$ cat config.mk
export PLATFORM = asap7
export DESIGN_NAME = button_press_decoder
export DESIGN_NICKNAME = d
export VERILOG_FILES = /design/src/rtl/button_press_decoder.sv
export SDC_FILE = /design/constraint.sdc
export NUM_CORES = 1
export LEC_CHECK = 0
export BUFFER_PORTS_ARGS = -buffer_cell BUFx2_ASAP7_75t_R
export CAP_MARGIN = 30
export CORE_AREA = 1.5 1.5 13.1 21.9
export CORNER = TC
export CTS_CLUSTER_SIZE = 16
export DETAILED_ROUTE_END_ITERATION = 16
export DIE_AREA = 0 0 14.6 23.4
export GPL_TIMING_DRIVEN = 0
export PLACE_DENSITY = 0.48
export SYNTH_ARGS = -nofsm -noshare
export SYNTH_HDL_FRONTEND = slang
export SYNTH_SLANG_ARGS = --single-unit
$ cat constraint.sdc
# times in ps, capacitances in fF
create_clock -name clk -period 970 [get_ports clk]
set_input_delay 48.5 -clock clk [delete_from_list [all_inputs] [get_ports clk]]
set_output_delay 48.5 -clock clk [all_outputs]
set_load 10 [all_outputs]
$ cat src/rtl/button_press_decoder.sv
// Push-button front end: two-flop synchroniser, debounce FSM, and registered
// press/release/long-press pulses with a clean level and a wrapping press counter.
module button_press_decoder #(
    parameter int DEBOUNCE_CYCLES = 2_000_000,
    parameter int LONG_CYCLES     = 100_000_000,
    parameter int CNT_W           = 27,
    parameter int PCNT_W          = 8
) (
    input  logic              clk,
    input  logic              rst_n,
    input  logic              btn_in,
    output logic              btn_level,
    output logic              press_pulse,
    output logic              release_pulse,
    output logic              long_pulse,
    output logic [PCNT_W-1:0] press_count
);

    typedef enum logic [1:0] {
        IDLE,
        DEB_PRESS,
        PRESSED,
        DEB_RELEASE
    } state_t;

    localparam logic [CNT_W-1:0] DEB_LAST  = CNT_W'(DEBOUNCE_CYCLES - 1);
    localparam logic [CNT_W-1:0] LONG_LAST = CNT_W'(LONG_CYCLES - 1);

    state_t             state;
    state_t             state_next;
    logic               s1;
    logic               s2;
    logic               btn_s;
    logic [CNT_W-1:0]   cnt;
    logic [CNT_W-1:0]   cnt_next;
    logic [CNT_W-1:0]   long_cnt;
    logic [CNT_W-1:0]   long_cnt_next;
    logic               long_flag;
    logic               long_flag_next;
    logic               level_next;
    logic               press_next;
    logic               release_next;
    logic               long_next;
    logic [PCNT_W-1:0]  count_next;

    assign btn_s = s2;

    // Every flop in the block lives here so that all outputs are registered.
    always_ff @(posedge clk or negedge rst_n) begin
        if (!rst_n) begin
            s1            <= 1'b0;
            s2            <= 1'b0;
            state         <= IDLE;
            cnt           <= '0;
            long_cnt      <= '0;
            long_flag     <= 1'b0;
            btn_level     <= 1'b0;
            press_pulse   <= 1'b0;
            release_pulse <= 1'b0;
            long_pulse    <= 1'b0;
            press_count   <= '0;
        end else begin
            s1            <= btn_in;
            s2            <= s1;
            state         <= state_next;
            cnt           <= cnt_next;
            long_cnt      <= long_cnt_next;
            long_flag     <= long_flag_next;
            btn_level     <= level_next;
            press_pulse   <= press_next;
            release_pulse <= release_next;
            long_pulse    <= long_next;
            press_count   <= count_next;
        end
    end

    always_comb begin
        state_next = state;
        cnt_next   = cnt;
        case (state)
            IDLE: begin
                if (btn_s) begin
                    state_next = DEB_PRESS;
                    cnt_next   = '0;
                end
            end
            DEB_PRESS: begin
                if (!btn_s) begin
                    state_next = IDLE;
                    cnt_next   = '0;
                end else if (cnt == DEB_LAST) begin
                    state_next = PRESSED;
                end else begin
                    cnt_next = cnt + CNT_W'(1);
                end
            end
            PRESSED: begin
                if (!btn_s) begin
                    state_next = DEB_RELEASE;
                    cnt_next   = '0;
                end
            end
            DEB_RELEASE: begin
                if (btn_s) begin
                    state_next = PRESSED;
                end else if (cnt == DEB_LAST) begin
                    state_next = IDLE;
                end else begin
                    cnt_next = cnt + CNT_W'(1);
                end
            end
            default: begin
                state_next = IDLE;
                cnt_next   = '0;
            end
        endcase
    end

    // The long-press timer keeps running through release bouncing and fires once per press.
    always_comb begin
        press_next     = (state == DEB_PRESS) && btn_s && (cnt == DEB_LAST);
        release_next   = (state == DEB_RELEASE) && !btn_s && (cnt == DEB_LAST);
        level_next     = (state_next == PRESSED) || (state_next == DEB_RELEASE);
        count_next     = press_next ? press_count + PCNT_W'(1) : press_count;
        long_cnt_next  = long_cnt;
        long_flag_next = long_flag;
        long_next      = 1'b0;
        if (press_next) begin
            long_cnt_next  = '0;
            long_flag_next = 1'b0;
        end else if (((state == PRESSED) || (state == DEB_RELEASE)) && !long_flag) begin
            if (long_cnt == LONG_LAST) begin
                long_next      = 1'b1;
                long_flag_next = 1'b1;
            end else begin
                long_cnt_next = long_cnt + CNT_W'(1);
            end
        end
    end

endmodule

==> results of run 1 <==
## through the flow
step / total power [mW] / util (%) / instances / area [µm²]
after floorplan: 0.0545 / - / 455 / 60.2
after global placement: 0.0568 / 28.0 / 619 / 65.6
after detailed placement: 0.0577 / 28.3 / 621 / 66.3
after CTS: 0.127 / 29.3 / 640 / 68.5
after global routing: 0.130 / 29.3 / 640 / 68.5
final: 0.124 / 29.3 / 640 / 68.5
## final timing paths
kind | endpoint | cells past startpoint
worst max-delay path | press_count[7]$_DFFE_PN0P_ | 6
worst min-delay path | press_count[0]$_DFFE_PN0P_ | 2
worst max register to register | press_count[7]$_DFFE_PN0P_ | 6
worst min register to register | btn_s$_DFF_PN0_ | 1
max in group asynchronous | cnt[21]$_DFFE_PN0P_ | 3
min in group clk | s1$_DFF_PN0_ | 3
## where the power goes
group,switching [mW],total [mW],internal [mW]
logic,0.00573,0.00843,0.00266
registers,0.000436,0.0479,0.0475
clock network,0.0303,0.0680,0.0377
## Yosys cell counts, types with 4 or more instances
| cell | n |
|---|---|
| AND2x2 | 20 |
| OA211x2 | 6 |
| NAND2x1 | 23 |
| OR4x1 | 17 |
| AND4x1 | 10 |
| AO21x1 | 5 |
| INVx1 | 33 |
| AND5x1 | 7 |
| OR3x1 | 30 |
| BUFx2 | 12 |
| NOR3x1 | 4 |
| OAI21x1 | 17 |
| BUFx3 | 5 |
| NOR2x1 | 14 |
| DFFASRHQNx1 | 70 |
| OR2x2 | 14 |
| OA21x2 | 12 |
| AND3x1 | 31 |
| XOR2x2 | 10 |
| XNOR2x2 | 11 |
| OR5x1 | 16 |
## metal layers
layer  share of wire, %  vias up  wire length, µm  global-route usage [%]
M2                   34     2243              398                    7.91
M6                    0        0                0                       0
M5                  2.0        0               23                    1.32
M7                    0        -                0                       0
M1                    -     1487                -                       -
M3                   59      120              696                    10.3
M4                  4.6       23               54                    1.22
## logic make-up (layout without fill, tap and decap cells)
group	count (synthesis)	in the layout
AOI/OAI and AO/OA	49	49
xor gates and xnor gates	21	21
buffers and inverters	55	90
DFF	70	70
other	1	70
and+or+nand+nor	190	190
## registers in the layout, summed over array words and instances, names as in the netlist
register and count:
cnt 27, long_cnt 27, press_count 8, btn_level 1, btn_s 1, long_flag 1
long_pulse 1, press_pulse 1, release_pulse 1, s1 1, state 1
## area by class of cell
cell class | count | area, µm² | area share (%)
tap | 150 | 4.37 | 6.38
buffer | 21 | 1.84 | 2.68
tie | 70 | 3.06 | 4.47
multi-input combinational | 260 | 27.3 | 39.9
sequential | 70 | 26.5 | 38.7
inverter | 34 | 1.50 | 2.19
clock buffer | 15 | 1.95 | 2.85
clock inverter | 1 | 0.0729 | 0.106
timing repair buffer | 19 | 1.88 | 2.74
==> impl.org, run 1 <==
** Status
- The run finished with clean final reports.

** Synth
- Yosys cell types :: 32
- Synthesized-area fraction occupied by xor and xnor cells :: 5.89%
- Dominant combinational cell family by area after synthesis :: simple AND/OR/NAND/NOR gates
- #FFs+latches synth :: 70
- Yosys top cell area share :: 46.4%
- Post-synthesis share of cell area spent on and, or, nand and nor gates :: 31.6%
- Primary FF master, synth :: DFFASRHQNx1
- Biggest area contributors in the synthesized netlist :: DFFASRHQNx1 (46%), AND3x1 (4.7%), OR3x1 (4.6%), NAND2x1 (3.5%), OAI21x1 (3.5%)
- Yosys warning total :: 1
- Cell accounting for the most synthesized area :: DFFASRHQNx1
- Share of the synthesized area in compound gates (AO/OA/AOI/OAI) :: 10.2%
- Post-synthesis cell area :: 57.2 µm²
- Of all flip-flops after synthesis, the portion carrying an async set or reset was 100%.
- Post-synthesis average cell area :: 0.148 µm²
- Of the total synthesized cell area, the portion taken by full adders, half adders and majority gates is 0%.
- Of the synthesized area, sequential elements account for 46.4%.
- After technology mapping, the gate count stands at 386.

** Clock network
- The H-tree was split into 3 levels.
- Gates resized during post-CTS repair numbered 0.
- The clock reaches the later pin of the worst-skew pair after 64 ps.
- Sinks on Clock Net :: 70
- No sink is reached through more buffers than the 2 on the longest clock path.
- CTS root buffer :: BUFx4
- Buffers inserted to repair hold after CTS numbered 3.
- Number of buffers created by CTS :: 9
- TritonCTS built the clock tree.
- After clock tree synthesis, the clock-pin slew on the worst setup and hold paths is 23 ps.
- Buffers inserted during post-CTS setup optimization :: 0

** STA
- Fin Setup TNS :: 0 ps
- The max-slew violation count was 0.
- Worst-case clock skew :: 4.29 ps
- RSZ-0062 raised after global routing :: no
- At the pin with the least slew margin, the transition time is 84.5 ps.
- Hold slack final :: 5.40 ps
- The number of endpoints with negative hold slack in the final report came to 0.
- PnR worst setup slack :: 583 ps
- The final critical path takes up 39.9% of the cycle.
- Maximum clock rate :: 2.58 GHz
- Final critical delay including setup and external delays :: 387 ps
- Number of setup violations in the final report :: 0
- Remaining max-slew budget at the tightest pin :: 73.6%

** Die
- Die extent in x :: 14.6 µm
- Total Die Area :: 342 µm²
- Rows :: 75
- Initial core utilization :: 24.5%
- Chip height :: 23.4 µm
- Area of the core :: 234 µm²
- 15 I/O pins were placed.

** Setup path
- On the critical path the largest part of the delay comes from simple AND/OR/NAND/NOR gates.
- Arrival time of the worst setup path :: 434 ps
- Worst setup EP type :: flop
- The worst register-to-register path has a setup slack of 583 ps.
- Startpoint of the worst-slack reg-to-reg timing path :: cnt[18]$_DFFE_PN0P_
- Maximum single-stage delay on the critical path :: 82 ps
- Top fanout value on the critical path :: 10
- Traced cell by cell, the critical path runs through OR3x1 -> OR5x1 -> OR5x1 -> BUFx3 -> OR5x1 -> XNOR2x2.
- In this design, the critical path's most frequently occurring cell is OR5x1.
- On the critical path, the stage with the largest delay is an instance of DFFASRHQNx1.
- Startpoint type of the worst setup path :: flop
- Bufs and invs on worst path :: 1
- Type of the worst setup path :: flop to flop
- The most critical setup path has its startpoint at cnt[18]$_DFFE_PN0P_.
- For the worst setup path, the data required time is 1017 ps.

** GRT
- Global routing used 4.33% of the available tracks.
- Maximum number of pins on one net before global-route repair :: 30
- Vias in the first global route :: 3709
- Global-route wire length before repair :: 1890 µm
- Total congestion overflow :: 0

** Route
- In this run, the number of DRC markers left after iteration 0 of detailed routing was 122.
- DRC Markers :: 0
- Using the TritonRoute via totals, the vias-per-cell ratio works out to 6.05.
- Detail Route Antenna Nets :: 0
- Total Routed Length :: 1170 µm
- Routed len/inst :: 1.83 µm
- DR pass1 iterations :: 3
- The final route contains 3873 vias.

** Finish
- The repair_antennas step left the layout with diodes totalling 0.
- Number of filler instances in the final layout :: 1107
- In the final design database the tool counted 488 nets.
- Fraction of layout instances using a drive strength above 1 :: 27.8%
- Layout Area Growth over Synthesis :: 19.7%
- Most frequent cells in the layout :: DFFASRHQNx1 (70), TIEHIx1 (70), INVx1 (33)

** Placed design
- Weighted congestion reported at the end of routability-driven placement :: 0.497
- At the placement stage, the worst setup path has a slack of 584 ps.
- Post-DP HPWL :: 891 µm
- Buffers on Ports :: 14

** Power
- In this run the static leakage power is 50.0 nW.
- VDD sags by at most 0.000585 V.
- Pwr/cell area :: 1810 nW/µm²

** Run
- Max-Cap Viols :: 0

** Min path
- The worst hold path belongs to the class primary input to asynchronous set/reset pin.
Note: power is estimated with default switching activity, not from simulation.
==> inputs of run 2 (changes only) <==
--- a/config.mk
+++ b/config.mk
@@ -5,13 +5,14 @@
 export SDC_FILE = /design/constraint.sdc
 export NUM_CORES = 1
 export LEC_CHECK = 0
+export ABC_AREA = 1
 export BUFFER_PORTS_ARGS = -buffer_cell BUFx2_ASAP7_75t_R
 export CAP_MARGIN = 30
-export CORE_AREA = 1.5 1.5 13.1 21.9
+export CORE_AREA = 1.5 1.5 15.3 25.7
 export CORNER = TC
 export CTS_CLUSTER_SIZE = 16
 export DETAILED_ROUTE_END_ITERATION = 16
-export DIE_AREA = 0 0 14.6 23.4
+export DIE_AREA = 0 0 16.8 27.2
 export GPL_TIMING_DRIVEN = 0
 export PLACE_DENSITY = 0.48
 export SYNTH_ARGS = -nofsm -noshare
==> constraint.sdc (replaced) <==
# times in ps, capacitances in fF
create_clock -name clk -period 390 [get_ports clk]
set_input_delay 19.5 -clock clk [delete_from_list [all_inputs] [get_ports clk]]
set_output_delay 19.5 -clock clk [all_outputs]
set_load 10 [all_outputs]
==> impl.org, run 2 <==
** Status
- Run status :: complete, no violations

** GRT
- Vias in the first global route :: 4882
- For this run, the total global-route usage over all layers was measured as 4.61%.
- Global-route wire length before repair :: 2610 µm
- The total overflow left after global routing is 0.
- Maximum number of pins on one net before global-route repair :: 30

** Finish
- The number of antenna diodes in the final layout is 0.
- In the final design database the tool counted 711 nets.
- Largest regs :: cnt (27), long_cnt (27), press_count (8)
- Counting the fill cells in the layout gives 1587.
- Most frequent cells in the layout :: NAND2x1 (93), NOR2x1 (80), INVx1 (76)
- Footprint of the multi-input gates :: 47.6 µm²
- Sequential cell area :: 26.5 µm²
- From synthesis to final layout, the design area changed by 15.6%.
- Fraction of layout instances using a drive strength above 1 :: 24.4%
- Cells fill 28.3% of the core in the end.
- The finished layout holds 891 standard cells, fillers aside.
- Once layout is done, the placed cells without fillers occupy 93.8 µm².
- Leading cell type in the layout, fill and taps excluded :: NAND2x1

** Route
- DRC Markers :: 0
- Dividing the detail-routed via count by the number of cells gives 5.64.
- Total Routed Length :: 1660 µm
- The detail route stage leaves a number of antenna-violating nets equal to 0.
- The first detailed-routing pass ran for 3 iterations.
- Violation count after the first detailed-route iteration :: 83
- After detailed routing, the average wire length per cell comes to 1.86 µm.
- The routed layout has 5024 vias.

** Setup path
- The critical path is of the flop to flop type.
- STA classifies the critical path endpoint as a flop.
- For the worst setup path, the data arrival time is 375 ps.
- The slowest stage of the critical path belongs to the cell DFFASRHQNx1.
- In this run the worst path has a maximum fanout of 10.
- Required @ worst endpoint :: 428 ps
- Startpoint type of the worst setup path :: flop
- The largest single stage delay on the critical path is 81 ps.
- The critical path goes through NAND2x1 -> NOR2x1 -> INVx2 -> NOR2x2 -> NAND2x2 -> NOR3x2 -> NOR2x2 -> BUFx12f -> NAND2x1 -> NAND2x2.

** Power
- For this design the static power due to leakage is 71.0 nW.
- IR analysis of the VDD net gives a maximum drop of 0.00136 V.
- Dividing total power by cell area gives a power density of 3610 nW/µm².

** Run
- Max-Cap Viols :: 0

** Die
- Area of the core :: 331 µm²
- 15 I/O pins were placed.
- Rows :: 89
- For this configuration, the core starts out at a cell density of 24.5%.
- Chip height :: 27.2 µm
- Total Die Area :: 457 µm²
- The floorplan step set the die width to 16.8 µm.

** Synth
- Yosys cell types :: 35
- Yosys top cell area share :: 32.7%
- In the synthesized netlist the dominant register cell turns out to be DFFASRHQNx1.
- Post-synthesis cell area :: 81.1 µm²
- The synthesized design contains 70 register bits.
- After synthesis, the cell types taking the most area are DFFASRHQNx1 (33%), NAND2x1 (10%), NOR2x1 (8.6%), NAND2x2 (5.4%), OAI21x1 (5.2%).
- For this run, asynchronously set or reset flops after synthesis account for 100%.
- Most used standard cells in the synthesized netlist :: NAND2x1 (93), NOR2x1 (80), INVx1 (76)
- Yosys warning total :: 1
- Among all cell types in the netlist, the one instantiated most often is NAND2x1.
- Synthesis produced a netlist whose cell count is 606.
- Cell accounting for the most synthesized area :: DFFASRHQNx1
- Post-synthesis average cell area :: 0.134 µm²
- Sequential area share after synthesis :: 32.7%

** STA
- For the pin with the worst max-slew slack, the measured transition is 129 ps.
- Of the available clock period, the critical path in the final layout requires 86.5%.
- Setup violations remaining at the end of the flow were counted as 0.
- Setup repair after global routing left no endpoint under its margin.
- For this run, the top clock speed supported by timing is 2.96 GHz.
- Fin Setup TNS :: 0 ps
- Worst-case clock skew :: 4.32 ps
- Measured against its own limit, the worst slew margin works out to 59.8%.
- Fin. Hold Viols :: 0
- The routed design could run at a clock period as short as 338 ps.
- Final count of pins violating max slew :: 0

** Placed design
- In this run the tool buffered the top-level ports with 14 buffer cells.
- Once detailed placement completed, the half-perimeter wirelength came to 1310 µm.
- Once placement completed, the tool counted placed cells totaling 869.
- Weighted congestion reported at the end of routability-driven placement :: 0.563
- Placed Instance Area :: 91.0 µm²

** Clock network
- Later-pin clock latency in the skew report :: 56 ps
- Sinks on Clock Net :: 70
- In this run, post-CTS repair resized a total of 0 instances.
- Clock-pin slew was measured on the worst setup and hold paths at 18 ps.
- CTS root buffer :: BUFx8
- H-tree depth :: 3
- TritonCTS clock tree :: built
- TritonCTS created 9 clock buffers.
- The clock passes through at most 2 buffers.

** Min path
- HP Class :: primary input to flop
==> run 2: through the flow <==
stage               setup WS [ps]  hold WS, ps  total power, mW
detailed placement           53.1         26.3            0.150
global placement             53.1         26.0            0.148
global route                 35.8         12.1            0.352
CTS                          47.3         1.98            0.344
floorplan                    88.4        -1.66            0.141
finish                       52.5         14.6            0.339
==> run 2: cell families (layout without fill, tap and decap cells) <==
| logic type | after synthesis | in the layout | synth area share (%) |
|---|---|---|---|
| buf+inv | 110 | 148 | 8.54 |
| other cells | 1 | 70 | 0.0539 |
| simple gates | 314 | 314 | 41.6 |
| compound gates | 88 | 88 | 12.5 |
| flops | 70 | 70 | 32.7 |
| xor+xnor | 23 | 23 | 4.55 |
==> run 2: layout make-up <==
cell class	count	share of cell area [%]
Clock inverter	5	0.560
Clock buffer	11	1.94
Sequential cell	70	28.3
Tap cell	178	5.53
Multi-Input combinational cell	425	50.8
Inverter	88	4.40
Buffer	22	2.99
Timing Repair Buffer	22	2.24
Tie cell	70	3.26
==> run 2: path summary, 6_finish.rpt <==
path                                startpoint                  endpoint  slack (ps)  depth (start not counted)
min                                     btn_in              s1$_DFF_PN0_          15                          4
max in group asynchronous                rst_n   long_cnt[2]$_DFFE_PN0P_         323                          4
max reg2reg                cnt[23]$_DFFE_PN0P_  long_cnt[15]$_DFFE_PN0P_          52                         10
min reg2reg                       s1$_DFF_PN0_           btn_s$_DFF_PN0_          47                          1
min in group asynchronous                rst_n  long_cnt[12]$_DFFE_PN0P_          16                          4
max                        cnt[23]$_DFFE_PN0P_  long_cnt[15]$_DFFE_PN0P_          52                         10
==> run 2: repair_timing <==
item / CTS / global route
endpoints found under the setup margin: 0 / 0
hold buffers: 5 / 1
hold endpoints to repair: 19 / 1
setup buffers: 0 / 0
==> run 2: routing by layer <==
| metal | vias to the layer above | global-route usage (%) | wire length (µm) |
|---|---|---|---|
| M4 | 30 | 1.08 | 51 |
| M1 | 2022 | - | - |
| M2 | 2894 | 8.28 | 573 |
| M7 | - | 0 | 0 |
| M5 | 0 | 1.32 | 32 |
| M6 | 0 | 0 | 0 |
| M3 | 78 | 11.3 | 999 |
==> run 2: critical path, delay by kind of cell (launching register included) <==
family,cells,cell delay [ps]
buffers and inverters,2,52
flip-flops,1,81
AND/OR/NAND/NOR,8,177
==> run 2: where the power goes <==
part,total (mW),internal (mW),switching (mW)
registers,0.120,0.119,0.00157
clock network,0.191,0.0975,0.0936
logic,0.0273,0.00746,0.0198
==> inputs of run 3 (changes only) <==
--- a/config.mk
+++ b/config.mk
@@ -8,13 +8,13 @@
 export ABC_AREA = 1
 export BUFFER_PORTS_ARGS = -buffer_cell BUFx2_ASAP7_75t_R
 export CAP_MARGIN = 30
-export CORE_AREA = 1.5 1.5 15.3 25.7
+export CORE_AREA = 3 3 13.5 21.5
 export CORNER = TC
 export CTS_CLUSTER_SIZE = 16
 export DETAILED_ROUTE_END_ITERATION = 16
-export DIE_AREA = 0 0 16.8 27.2
+export DIE_AREA = 0 0 16.5 24.5
 export GPL_TIMING_DRIVEN = 0
-export PLACE_DENSITY = 0.48
+export PLACE_DENSITY = 0.67
 export SYNTH_ARGS = -nofsm -noshare
 export SYNTH_HDL_FRONTEND = slang
 export SYNTH_SLANG_ARGS = --single-unit
==> impl.org, run 3 (synthesis gave the netlist of run 2 again) <==
** Finish
- In the final layout, the share of cells above drive strength 1 is 24.3%.
- After the flow finishes, the layout carries non-filler instances totaling 846.
- The repair_antennas step left the layout with diodes totalling 0.
- In the final layout, the registers with the most flip-flops are cnt (27), long_cnt (27), press_count (8).
- Most frequent cells in the layout :: NAND2x1 (93), NOR2x1 (80), INVx1 (76)
- Leaving out fill and tap cells, the most frequent cell in the layout is NAND2x1.
- The area growth from synthesis to layout is 13.3%.
- Number of nets in the layout :: 711

** GRT
- The via count of the first global-routing pass was 5070.
- Tot GR Track Use :: 4.84%
- Global-route wire length before repair :: 2520 µm
- Entering global routing, the biggest net connects 29 pins.
- Total congestion overflow :: 0

** Route
- The count of nets left with antenna violations once routing finished came out at 0.
- After detailed routing, the average wire length per cell comes to 1.83 µm.
- For this block, the initial DRC count from the detailed router was 78.
- WL M3 :: 986 µm
- The final layout contains routed wiring with a total length of 1550 µm.
- DRC Markers :: 0
- Per-cell via count in the routed design :: 6.00
- The routed design uses 63 µm of M4 wire.
- DR pass1 iterations :: 4
- DR vias :: 5079
- M2 wire length :: 475 µm

** STA
- Setup repair after global routing left no endpoint under its margin.
- For the pin with the worst max-slew slack, the measured transition is 121 ps.
- Final critical delay including setup and external delays :: 342 ps
- Maximum clock rate :: 2.93 GHz
- Remaining max-slew budget at the tightest pin :: 62.2%
- After routing, the total negative slack on setup checks comes to 0 ps.
- Share of the clock period used by the worst path :: 87.7%
- Number of setup violations in the final report :: 0
- Final count of pins violating max slew :: 0
- Worst-case clock skew :: 4.56 ps
- Fin. Hold Viols :: 0

** Power
- Worst supply voltage drop on vdd :: 0.00232 V
- For this design the ratio of total power to cell area is 3250 nW/µm².
- The analysis attributes to cell leakage a power of 70.0 nW.

** Placed design
- The number of placed instances, taps included, is 825.
- Buffers on Ports :: 14
- Once detailed placement completed, the half-perimeter wirelength came to 1270 µm.
- Weighted congestion reported at the end of routability-driven placement :: 0.532

** Clock network
- Clock tree synthesis found a total of 70 sinks.
- CTS root buffer :: BUFx4
- H-tree depth :: 3
- Clock-pin slew was measured on the worst setup and hold paths at 24 ps.
- TritonCTS clock tree :: built
- The clock passes through at most 2 buffers.
- Number of buffers created by CTS :: 9
- Later-pin clock latency in the skew report :: 63 ps
- Buffers added to address setup during post-CTS repair amount to 0.

** Setup path
- Top fanout value on the critical path :: 10
- The most critical setup path has its startpoint at cnt[23]$_DFFE_PN0P_.
- Startpoint of the worst-slack reg-to-reg timing path :: cnt[23]$_DFFE_PN0P_
- STA classifies the critical path startpoint as a flop.
- The worst setup path is of the flop to flop kind.
- Endpoint of the worst-slack reg-to-reg timing path :: long_cnt[15]$_DFFE_PN0P_
- Worst setup EP type :: flop
- Required @ worst endpoint :: 436 ps
- For the worst setup path, the data arrival time is 388 ps.
- The number of cells on the worst reg-to-reg path is 10.
- R2R setup slack :: 48 ps

** Die
- The total area inside the core boundary comes to 190 µm².
- The die is 16.5 µm wide.
- I/O pin count :: 15
- Chip height :: 24.5 µm
- Once the floorplan was initialized, standard cells occupied 42.8% of the core.
- Total Die Area :: 404 µm²
- After floorplanning, the core was divided into 67 placement rows.

** Status
- The run finished with clean final reports.

** Run
- Max-Cap Viols :: 0

** Min path
- The tightest min-delay check is of the primary input to asynchronous set/reset pin type.
==> run 3: cell count changes in the layout (fill, tap and decap cells not counted), sizes merged <==
cell / delta
INV: -3
BUF: +2
==> run 3: metal layers <==
layer / share of wire (%) / GRT usage, % / up-vias
M7: 0 / 0 / -
M6: 0 / 0 / 0
M5: 1.5 / 1.17 / 0
M4: 4.1 / 0.815 / 16
M3: 64 / 12.4 / 153
M2: 31 / 8.42 / 2891
M1: - / - / 2019
==> run 3: area by class of cell <==
type                            count  area [µm²]
Timing Repair Buffer               22        2.10
Sequential cell                    70        26.5
Multi-Input combinational cell    425        47.6
Clock inverter                      2       0.160
Fill cell                         979        97.6
Clock buffer                       13        1.57
Tap cell                          134        3.91
Tie cell                           70        3.06
Inverter                           88        4.13
Buffer                             22        2.80
==> run 3: critical path: stages (launching register included) <==
cell,delay [ps]
DFFASRHQNx1,83
NAND2x1,35
NOR2x1,27
INVx2,20
NOR2x2,17
NAND2x2,15
NOR3x2,21
NOR2x2,36
BUFx12f,31
NAND2x1,16
NAND2x2,14
==> run 3: worst max path at each step <==
stage | endpoint | slack (ps)
finish | long_cnt[15]$_DFFE_PN0P_ | 48
global route | long_cnt[15]$_DFFE_PN0P_ | 31
CTS | long_cnt[15]$_DFFE_PN0P_ | 48
detailed placement | long_cnt[15]$_DFFE_PN0P_ | 53
global placement | long_cnt[15]$_DFFE_PN0P_ | 57
floorplan | long_cnt[15]$_DFFE_PN0P_ | 88
==> run 3: power by group <==
group | internal (mW) | switching, mW | total, mW
clock | 0.0760 | 0.0756 | 0.152
combinational | 0.00747 | 0.0198 | 0.0273
sequential | 0.118 | 0.00159 | 0.119
==> run 3: metrics by stage <==
stage	total power, mW	instance area, µm²	worst slack (ps)	hold slack, ps	util [%]
4_1_cts	0.303	91.9	48.2	0.900	48.5
5_1_grt	0.311	91.9	31.2	1.17	48.5
2_1_floorplan	0.141	84.1	88.4	-1.66	-
3_5_place_dp	0.150	89.7	53.1	25.1	47.3
6_report	0.298	91.9	48.2	3.03	48.5
3_3_place_gp	0.147	89.1	56.8	25.0	47.0
==> run 3: timing repair <==
item                       4_1_cts  5_1_grt
hold buffers                     6        0
gates resized for setup          0        0
hold endpoints to repair        19        0
setup endpoints to repair        0        0
